## src/rtl/gc_stream_pkg.sv

```systemverilog
// Shared types and tag encodings for the GarbledCircuit stream serializer.
package gc_stream_pkg;

  localparam int unsigned GC_S = 5;
  localparam int unsigned GC_K = 128;

  typedef enum logic [1:0] {
    LABEL = 2'd0,
    KEY   = 2'd1,
    TABLE = 2'd2,
    MASK  = 2'd3
  } rec_type_t;

  // Record as seen at the default GarbledCircuit widths.
  typedef struct packed {
    rec_type_t         rtype;
    logic              last;
    logic [GC_S-1:0]   index;
    logic [GC_K-1:0]   data;
  } gc_rec_t;

  localparam logic [2:0] TAG_KEY   = 3'b001;
  localparam logic [2:0] TAG_TABLE = 3'b010;
  localparam logic [2:0] TAG_MASK  = 3'b011;

  typedef enum logic [1:0] {
    ST_IDLE   = 2'd0,
    ST_STREAM = 2'd1,
    ST_DRAIN  = 2'd2,
    ST_DONE   = 2'd3
  } state_t;

endpackage

```

## src/rtl/gc_dual_write_fifo.sv

```systemverilog
// Two-write / one-read FIFO. Lane 0 is stored ahead of lane 1 when both write.
module gc_dual_write_fifo #(
  parameter int unsigned W     = 8,
  parameter int unsigned DEPTH = 16
) (
  input  logic                     clk,
  input  logic                     rst,
  input  logic                     clr,
  input  logic                     we0,
  input  logic [W-1:0]             wd0,
  input  logic                     we1,
  input  logic [W-1:0]             wd1,
  input  logic                     re,
  output logic [W-1:0]             rd,
  output logic [$clog2(DEPTH):0]   count
);

  localparam int unsigned AW = $clog2(DEPTH);
  localparam int unsigned CW = AW + 1;

  logic [W-1:0]  mem [DEPTH];
  logic [AW-1:0] wp;
  logic [AW-1:0] rp;
  logic [AW-1:0] wp_lane1;
  logic          pop;

  // Lane 1 takes the slot after lane 0 only if lane 0 also writes.
  assign wp_lane1 = wp + AW'(we0);
  assign pop      = re && (count != '0);
  assign rd       = mem[rp];

  // Storage array, no reset needed: contents are only observed when count != 0.
  always_ff @(posedge clk) begin
    if (!clr) begin
      if (we0) mem[wp]       <= wd0;
      if (we1) mem[wp_lane1] <= wd1;
    end
  end

  // Pointer and occupancy bookkeeping; pointers wrap modulo DEPTH.
  always_ff @(posedge clk or negedge rst) begin
    if (!rst) begin
      wp    <= '0;
      rp    <= '0;
      count <= '0;
    end else if (clr) begin
      wp    <= '0;
      rp    <= '0;
      count <= '0;
    end else begin
      wp    <= wp + AW'(we0) + AW'(we1);
      rp    <= rp + AW'(pop);
      count <= count + CW'(we0) + CW'(we1) - CW'(pop);
    end
  end

endmodule

```

## src/rtl/gc_stream_serializer.sv

```systemverilog
// Serializes GarbledCircuit dual-lane output into a single back-pressurable record stream.
module gc_stream_serializer
  import gc_stream_pkg::*;
#(
  parameter int unsigned S     = 5,
  parameter int unsigned K     = 128,
  parameter int unsigned DEPTH = 16
) (
  input  logic          clk,
  input  logic          rst,
  input  logic          start,
  input  logic [2:0]    tag,
  input  logic [S-1:0]  index0,
  input  logic [S-1:0]  index1,
  input  logic [K-1:0]  data0,
  input  logic [K-1:0]  data1,
  output logic          out_valid,
  input  logic          out_ready,
  output logic [1:0]    out_type,
  output logic [S-1:0]  out_index,
  output logic [K-1:0]  out_data,
  output logic          out_last,
  output logic          done,
  output logic          overflow,
  output logic [15:0]   rec_count
);

  localparam int unsigned AW = $clog2(DEPTH);
  localparam int unsigned CW = AW + 1;

  typedef struct packed {
    rec_type_t     rtype;
    logic          last;
    logic [S-1:0]  index;
    logic [K-1:0]  data;
  } rec_t;

  localparam int unsigned RW = $bits(rec_t);

  state_t          state;
  rec_t            rec0;
  rec_t            rec1;
  rec_t            head;
  rec_t            shown;
  logic [RW-1:0]   head_bits;
  logic            req0;
  logic            req1;
  logic            we0;
  logic            we1;
  logic            is_mask;
  logic            drop;
  logic            pop;
  logic [CW-1:0]   count;
  logic [CW-1:0]   free;

  // Tag decode into up to two records; only active while streaming and not restarting.
  always_comb begin
    req0        = 1'b0;
    req1        = 1'b0;
    is_mask     = 1'b0;
    rec0        = '0;
    rec1        = '0;
    rec0.data   = data0;
    rec1.data   = data1;
    rec0.index  = index0;
    rec1.index  = index1;
    if (state == ST_STREAM && !start) begin
      if (tag[2]) begin
        req0       = tag[0];
        req1       = tag[1];
        rec0.rtype = LABEL;
        rec1.rtype = LABEL;
      end else begin
        case (tag)
          TAG_KEY: begin
            req0       = 1'b1;
            req1       = 1'b1;
            rec0.rtype = KEY;
            rec1.rtype = KEY;
            rec0.index = '0;
            rec1.index = S'(1);
          end
          TAG_TABLE: begin
            req0       = 1'b1;
            req1       = 1'b1;
            rec0.rtype = TABLE;
            rec1.rtype = TABLE;
          end
          TAG_MASK: begin
            req0       = 1'b1;
            is_mask    = 1'b1;
            rec0.rtype = MASK;
            rec0.index = '0;
            rec0.last  = 1'b1;
          end
          default: ;
        endcase
      end
    end
  end

  // Capacity check against pre-read occupancy; lane 1 is dropped first.
  always_comb begin
    free = CW'(DEPTH) - count;
    we0  = req0 && (free != '0);
    we1  = req1 && (free >= (req0 ? CW'(2) : CW'(1)));
    drop = (req0 && !we0) || (req1 && !we1);
  end

  assign out_valid = (count != '0);
  assign pop       = out_valid && out_ready && !start;
  assign head      = head_bits;
  assign shown     = out_valid ? head : '0;
  assign out_type  = shown.rtype;
  assign out_index = shown.index;
  assign out_data  = shown.data;
  assign out_last  = shown.last;
  assign done      = (state == ST_DONE);

  gc_dual_write_fifo #(
    .W     (RW),
    .DEPTH (DEPTH)
  ) u_fifo (
    .clk   (clk),
    .rst   (rst),
    .clr   (start),
    .we0   (we0),
    .wd0   (rec0),
    .we1   (we1),
    .wd1   (rec1),
    .re    (pop),
    .rd    (head_bits),
    .count (count)
  );

  // Run-control FSM; start restarts from any state.
  always_ff @(posedge clk or negedge rst) begin
    if (!rst) begin
      state <= ST_IDLE;
    end else if (start) begin
      state <= ST_STREAM;
    end else begin
      case (state)
        ST_STREAM: if (is_mask) state <= ST_DRAIN;
        ST_DRAIN:  if (count == '0 || (count == CW'(1) && pop)) state <= ST_DONE;
        default:   ;
      endcase
    end
  end

  // Sticky overflow flag and saturating handshake counter.
  always_ff @(posedge clk or negedge rst) begin
    if (!rst) begin
      overflow  <= 1'b0;
      rec_count <= '0;
    end else if (start) begin
      overflow  <= 1'b0;
      rec_count <= '0;
    end else begin
      if (drop) overflow <= 1'b1;
      if (pop && rec_count != '1) rec_count <= rec_count + 16'd1;
    end
  end

endmodule

```

## config.mk

```make
export PLATFORM = asap7
export DESIGN_NAME = gc_stream_serializer
export DESIGN_NICKNAME = d
export VERILOG_FILES = /design/src/rtl/gc_stream_pkg.sv /design/src/rtl/gc_dual_write_fifo.sv /design/src/rtl/gc_stream_serializer.sv
export SDC_FILE = /design/constraint.sdc
export NUM_CORES = 2
export LEC_CHECK = 0
export BUFFER_PORTS_ARGS = -buffer_cell BUFx2_ASAP7_75t_R
export CAP_MARGIN = 40
export CORE_UTILIZATION = 50
export CORNER = TC
export DETAILED_ROUTE_END_ITERATION = 8
export PLACE_DENSITY_LB_ADDON = 0.25
export SLEW_MARGIN = 20
export SYNTH_ARGS = -nofsm -noshare
export SYNTH_HDL_FRONTEND = slang
export SYNTH_SLANG_ARGS = --single-unit
```

## constraint.sdc

```tcl
# times in ps, capacitances in fF
create_clock -name clk -period 520 [get_ports clk]
set_clock_uncertainty 20 [all_clocks]
set_input_delay 26 -clock clk [delete_from_list [all_inputs] [get_ports clk]]
set_output_delay 26 -clock clk [all_outputs]
set_load 0.5 [all_outputs]
```

# [After elaboration in Yosys (flattened, before gate mapping)]
# Memories as Yosys holds them, arrays and structs flattened.
# Index checks and enable logic that the tools add are counted.
[op_classes] n_addsub=8 n_reduce_logical=25 n_mux=39 eq_ne=10 magnitude_cmp=1
[ops] operator="136-bit 2-to-1 mux" n=1
[ops] operator="16-bit 2-to-1 mux" n=2
[ops] operator="5-bit 2-to-1 mux" n=5
[ops] operator="1-bit 2-to-1 mux" n=17
[ops] operator="16-bit by 1-bit adder with 16-bit output, second input constant" n=1
[ops] operator="16-bit != test, second input constant" n=1
[ops] operator="2-bit 2-to-1 mux" n=7
[ops] operator="4-bit by 1-bit adder with 4-bit output" n=3
[ops] operator="5-bit by 1-bit adder with 5-bit output" n=2
[ops] operator="1-bit logical AND" n=10
[ops] operator="5-bit nonzero test" n=2
[ops] operator="4-bit 2-to-1 mux" n=2
[ops] operator="8-bit 2-to-1 mux" n=1
[ops] operator="2-bit one-hot mux with 2 select lines" n=2
[ops] operator="3-bit by 2-bit equality test with 1-bit output, second input constant" n=2
[ops] operator="6-bit 2-to-1 mux" n=1
[ops] operator="3-bit != test, second input constant" n=2
[ops] operator="2-bit one-hot mux with 3 select lines" n=1
[ops] operator="5-bit by 1-bit equality test with 1-bit output, second input constant" n=1
[ops] operator="5-bit by 2-bit greater-or-equal comparator with 1-bit output" n=1
[ops] operator="5-bit zero test" n=1
[ops] operator="5-bit by 1-bit subtractor with 5-bit output" n=1
[ops] operator="5-bit subtractor, first input constant" n=1
[ops] operator="2-bit equality test, second input constant" n=2
[ops] operator="other kinds (9)" n=14
[word_totals] ramBits=2176 ff_bits=32 word_cells=90 mem_count=1 input_bits=273 output_inout_bits=155
[memory_table] name="u_fifo.mem" depth=16 width=136 read_ports=1 rd_ports_with_merged_regs=0 write_ports=2 line="gc_dual_write_fifo.sv:21" rtl="logic [W-1:0] mem [DEPTH];"

# [Logic depth before layout (Yosys ltp)]
[logic_depth] depth_word=13 ltp_mapped=13 mapped_depth_nobuf=12

# [Cells and area by module]
# Synthesis repeated with hierarchy kept, for this count alone.
[unflattened] cells_unflattened=14271 hier_area_um2=1782.274
[modules_own_cells] mod="gc_dual_write_fifo" area_each_um2=1750.839 cells_each=13974 n_inst=1 seq_area_each_um2=639.450
[modules_own_cells] mod="gc_stream_serializer" area_each_um2=31.434 cells_each=297 n_inst=1 seq_area_each_um2=7.203

# [Least setup slack after synthesis]
# Ideal clock, no wire load.
[synth_path] path_kind="reg2reg" startpoint="reg u_fifo.count[0]" endpoint="reg u_fifo.count[4]" t_required_ps=481.2 setup_ps=18.8 arrival_time_ps=428.2 path_buffers=0 setup_slack_ps=53.0 path_stages_with_launch=13 period_less_slack_ps=467.0 cell_sequence="DFFASRHQNx1 AND4x2 NAND2x2 OA31x2 AND2x2 XNOR2x2 FAx1 INVx1 FAx1 NOR2x1 AO21x1 XNOR2x2 AND2x2"
[synth_between] elab_chain_cells=7 elab_cells_between_ends=13 cone_classes="add/sub: 4; order compare: 1; mux: 1; reduce/logical: 7"
[synth_lines] item="start, declared" line="gc_dual_write_fifo.sv:15" rtl="output logic [$clog2(DEPTH):0] count"
[synth_lines] item="start signal, assigned" line="gc_dual_write_fifo.sv:53" rtl="count <= count + CW'(we0) + CW'(we1) - CW'(pop);"
[synth_lines] item="5-bit subtractor" line="gc_stream_serializer.sv:104" rtl="free = CW'(DEPTH) - count;"
[synth_lines] item="5-bit nonzero test" line="gc_stream_serializer.sv:105" rtl="we0 = req0 && (free != '0);"
[synth_lines] item="1-bit logical AND" line="gc_stream_serializer.sv:105"
[synth_lines] item="5-bit by 1-bit adder with 5-bit output (2 in a row)" line="gc_dual_write_fifo.sv:53"
[synth_lines] item="5-bit by 1-bit subtractor with 5-bit output *" line="gc_dual_write_fifo.sv:53"
[synth_lines] item="5-bit 2-to-1 mux *" line="gc_dual_write_fifo.sv:46" rtl="end else if (clr) begin"
# Every way passes the cells marked *; elsewhere a longest branch is shown, timed or not.
# A chain may end at the register's enable or synchronous reset.

==> impl_results.md <==
* Period utilisation layout at 125%
* Via/cell ratio at 9.95
* Seq. cell area at 647 sq um
* Initial Util at 50.2%
* Cells after Synth at 13,600
* H-tree depth at 3
* Worst Setup End Kind: flip-flop
* Grt total ovfl at 0
* Share of cells above drive strength 1 at 42.1%
* Drt total wl at 64.2 mm
* PD cells at 10,900 nW/um^2
* Failing checks: slew limit, setup timing
* Clk sinks at 2,208
* CTS Root Cell: BUFx16f
* DR iter-0 viols at 6,384
* FF-to-FF path depth at 9
* Area grow syn2layout at 16.1%
* Most frequent cells in the layout: BUFx2, DFFHQNx1, INVx1
* Die X-Extent at 60.5 um
* Top cell type's share of synthesized area at 37.1%
* Tot GR Track Use at 19.2%
* Post-route setup slack at -131 ps
* Top FF cell, synth: DFFHQNx1
* Min Clock Period, post-route at 651 ps
* Syn avg cell area at 0.126 sq um
* Core Area at 3410 sq um
* Max clock buf depth at 4
* Vias in the first global route at 136,000
* Final hold vios at 0
* Port Buffers at 427
* Yosys reg bits at 2,208
* First-pass GRT wire length at 86.5 mm
* Crit path launch type: flip-flop
* Max cap viols at 0
* Clock transition at path regs at 18 ps
* CTS tree: done
* HP Start: data0[64]
* WL/cell at 3.98 um
* Worst reg2reg endpoint: u_fifo.mem[1][70]
* Status: finished, violations left
* Static leakage at 2030 nW
* Worst-Margin Slew at 544 ps
* Pin count of the biggest net entering global routing at 140
* HP Class: in -> reg
* Maximum fanout along the worst path at 139
* Routed vias at 161,000
* Total placed instance area at 1700 sq um
* Fmax at 1540 MHz
* Hpwl dp at 33.0 mm
* Fin nets at 15,700
* RSZ-0062 raised after global routing: yes
* Antenna cells at 0
* Worst slew margin at -70.1%
* Post-synth cell types at 51
* DRC violations left at 0
* Post-synthesis sequential area ratio at 37.8%
* Cell Area, Synth at 1710 sq um
* Clk Latency, worst-skew pair at 135 ps
* Final setup fails at 247
* TritonCTS Buffers at 124
* Most common cell after layout, fill and taps aside: BUFx2
* I/O pins at 428
* Chip Height at 60.5 um
* WP data required at 616 ps
* Layout fillers at 16,500
* Yosys warns at 1
* Post-synth ARST share at 1.45%
* Sink of the worst hold path: u_fifo.mem[9][64]
* Fin. max-slew vios at 155
* Synth top area cells: DFFHQNx1, OA211x2, AO221x1, BUFx2, AO222x2
* DR pass1 iterations at 8
* Hold path cells at 8
* Post-route cell area at 1990 sq um
* Area leader, netlist: DFFHQNx1
* Die area at 3660 sq um
* Fin cells at 16,100
* WP data arrival at 747 ps
* Placer congestion estimate at 0.602
* Critical path class: reg -> reg
* R2R setup slack at -131 ps
* RR Startpoint: u_fifo.count[1]
* Area occupied by multi-input gates at 850 sq um
* Placed cell count at 13,500
* Max VDD drop at 5490 uV
* ANT nets after route at 0
* Row Count at 216
-- kinds of logic after synthesis --
group	count (synthesis)	synth area share, %
AO/OA/AOI/OAI	4081	31.2
XOR/XNOR	9	0.0853
adder cells (fa/ha/maj)	2	0.0239
buffers and inverters	3820	12.8
flip-flops	2208	37.8
other	1	0.00256
AND/OR/NAND/NOR	3486	18.0
-- per-stage QoR --
stage / setup slack, ps / TNS, ps / power (mW) / hold WS, ps / utilization (%)
5_1_grt: -127 / -12538 / 22.0 / 11.3 / 58.3
6_report: -131 / -11864 / 21.6 / 20.2 / 58.3
3_3_place_gp: 14.2 / 0 / 15.5 / 32.4 / 49.8
2_1_floorplan: 53.0 / 0 / 14.2 / -15.2 / -
4_1_cts: -25.3 / -1335 / 20.7 / 0.0262 / 57.0
3_5_place_dp: 8.82 / 0 / 15.6 / 32.5 / 49.8
-- critical path, stage by stage (launching register included) --
cell and delay, ps:
DFFASRHQNx1 74, BUFx3 30, BUFx3 20, OR3x1 34, OR3x1 34, OA31x2 26, BUFx3 22, AND5x1 40
BUFx24 40, AO222x2 121
-- synthesized netlist by cell type, types with 7 or more instances --
cell,number
OA31x2,8
INVx1,2176
BUFx3,94
NAND2x1,1116
AND3x1,736
AO221x1,817
BUFx12f,7
NOR2x1,28
OR2x2,28
OAI22x1,24
AND2x2,825
OAI21x1,22
AO221x2,40
OR4x1,22
BUFx2,1517
AND5x1,12
DFFASRHQNx1,32
AO32x1,554
AO21x1,598
XNOR2x2,7
AND4x1,140
DFFHQNx1,2176
AO222x2,581
OA21x2,175
BUFx6f,18
OR3x1,563
AO211x2,130
AOI211x1,11
OA211x2,1094
-- state kept, by name, summed over array words and instances (netlist names) --
| name | flops |
|---|---|
| u_fifo.mem | 2176 |
| rec_count | 16 |
| u_fifo.count | 5 |
| u_fifo.rp | 4 |
| u_fifo.wp | 4 |
| state | 2 |
| overflow | 1 |
-- layout make-up --
type | instances | area share [%]
clock inverter | 24 | 0.131
timing repair inverter | 3 | 0.0147
timing repair buffer | 3270 | 15.4
multi-input combinational | 7578 | 42.8
tap | 650 | 0.955
clock buffer | 202 | 3.22
tie | 32 | 0.0705
inverter | 2181 | 4.83
sequential | 2208 | 32.6
-- power breakdown --
part | internal (mW) | switching (mW) | leakage [nW]
logic | 4.93 | 4.28 | 1430
clock network | 2.72 | 1.91 | 104
registers | 7.15 | 0.665 | 489
-- repair_timing --
action / in CTS / in global routing
gates resized for setup: 340 / 383
endpoints found under the setup margin: 151 / 411
hold endpoints to repair: 2237 / 0
pin swaps: 143 / 197
hold buffers: 2116 / 0
gates cloned: 36 / 110
setup buffers: 20 / 88
-- worst max path at each step --
stage / start / depth (start not counted) / to / slack (ps)
final: u_fifo.count[1] / 9 / u_fifo.mem[1][70] / -131
after global routing: u_fifo.count[1] / 9 / u_fifo.mem[1][86] / -127
after CTS: u_fifo.rp[0] / 10 / out_data[50] / -25
after detailed placement: u_fifo.count[1] / 9 / u_fifo.mem[0][58] / 9
after global placement: u_fifo.count[1] / 9 / u_fifo.mem[0][54] / 14
after floorplan: u_fifo.count[0] / 12 / u_fifo.count[4] / 53
-- metal layers --
metal | share of wire [%] | track usage, % | wire length, um
M2 | 28 | 43.1 | 18100
M3 | 47 | 39.0 | 30200
M4 | 21 | 7.46 | 13500
M5 | 3.7 | 4.11 | 2380
M6 | 0.12 | 0.0433 | 78
M7 | 0.036 | 0.0284 | 23
Power figures use the tool's default switching activity.
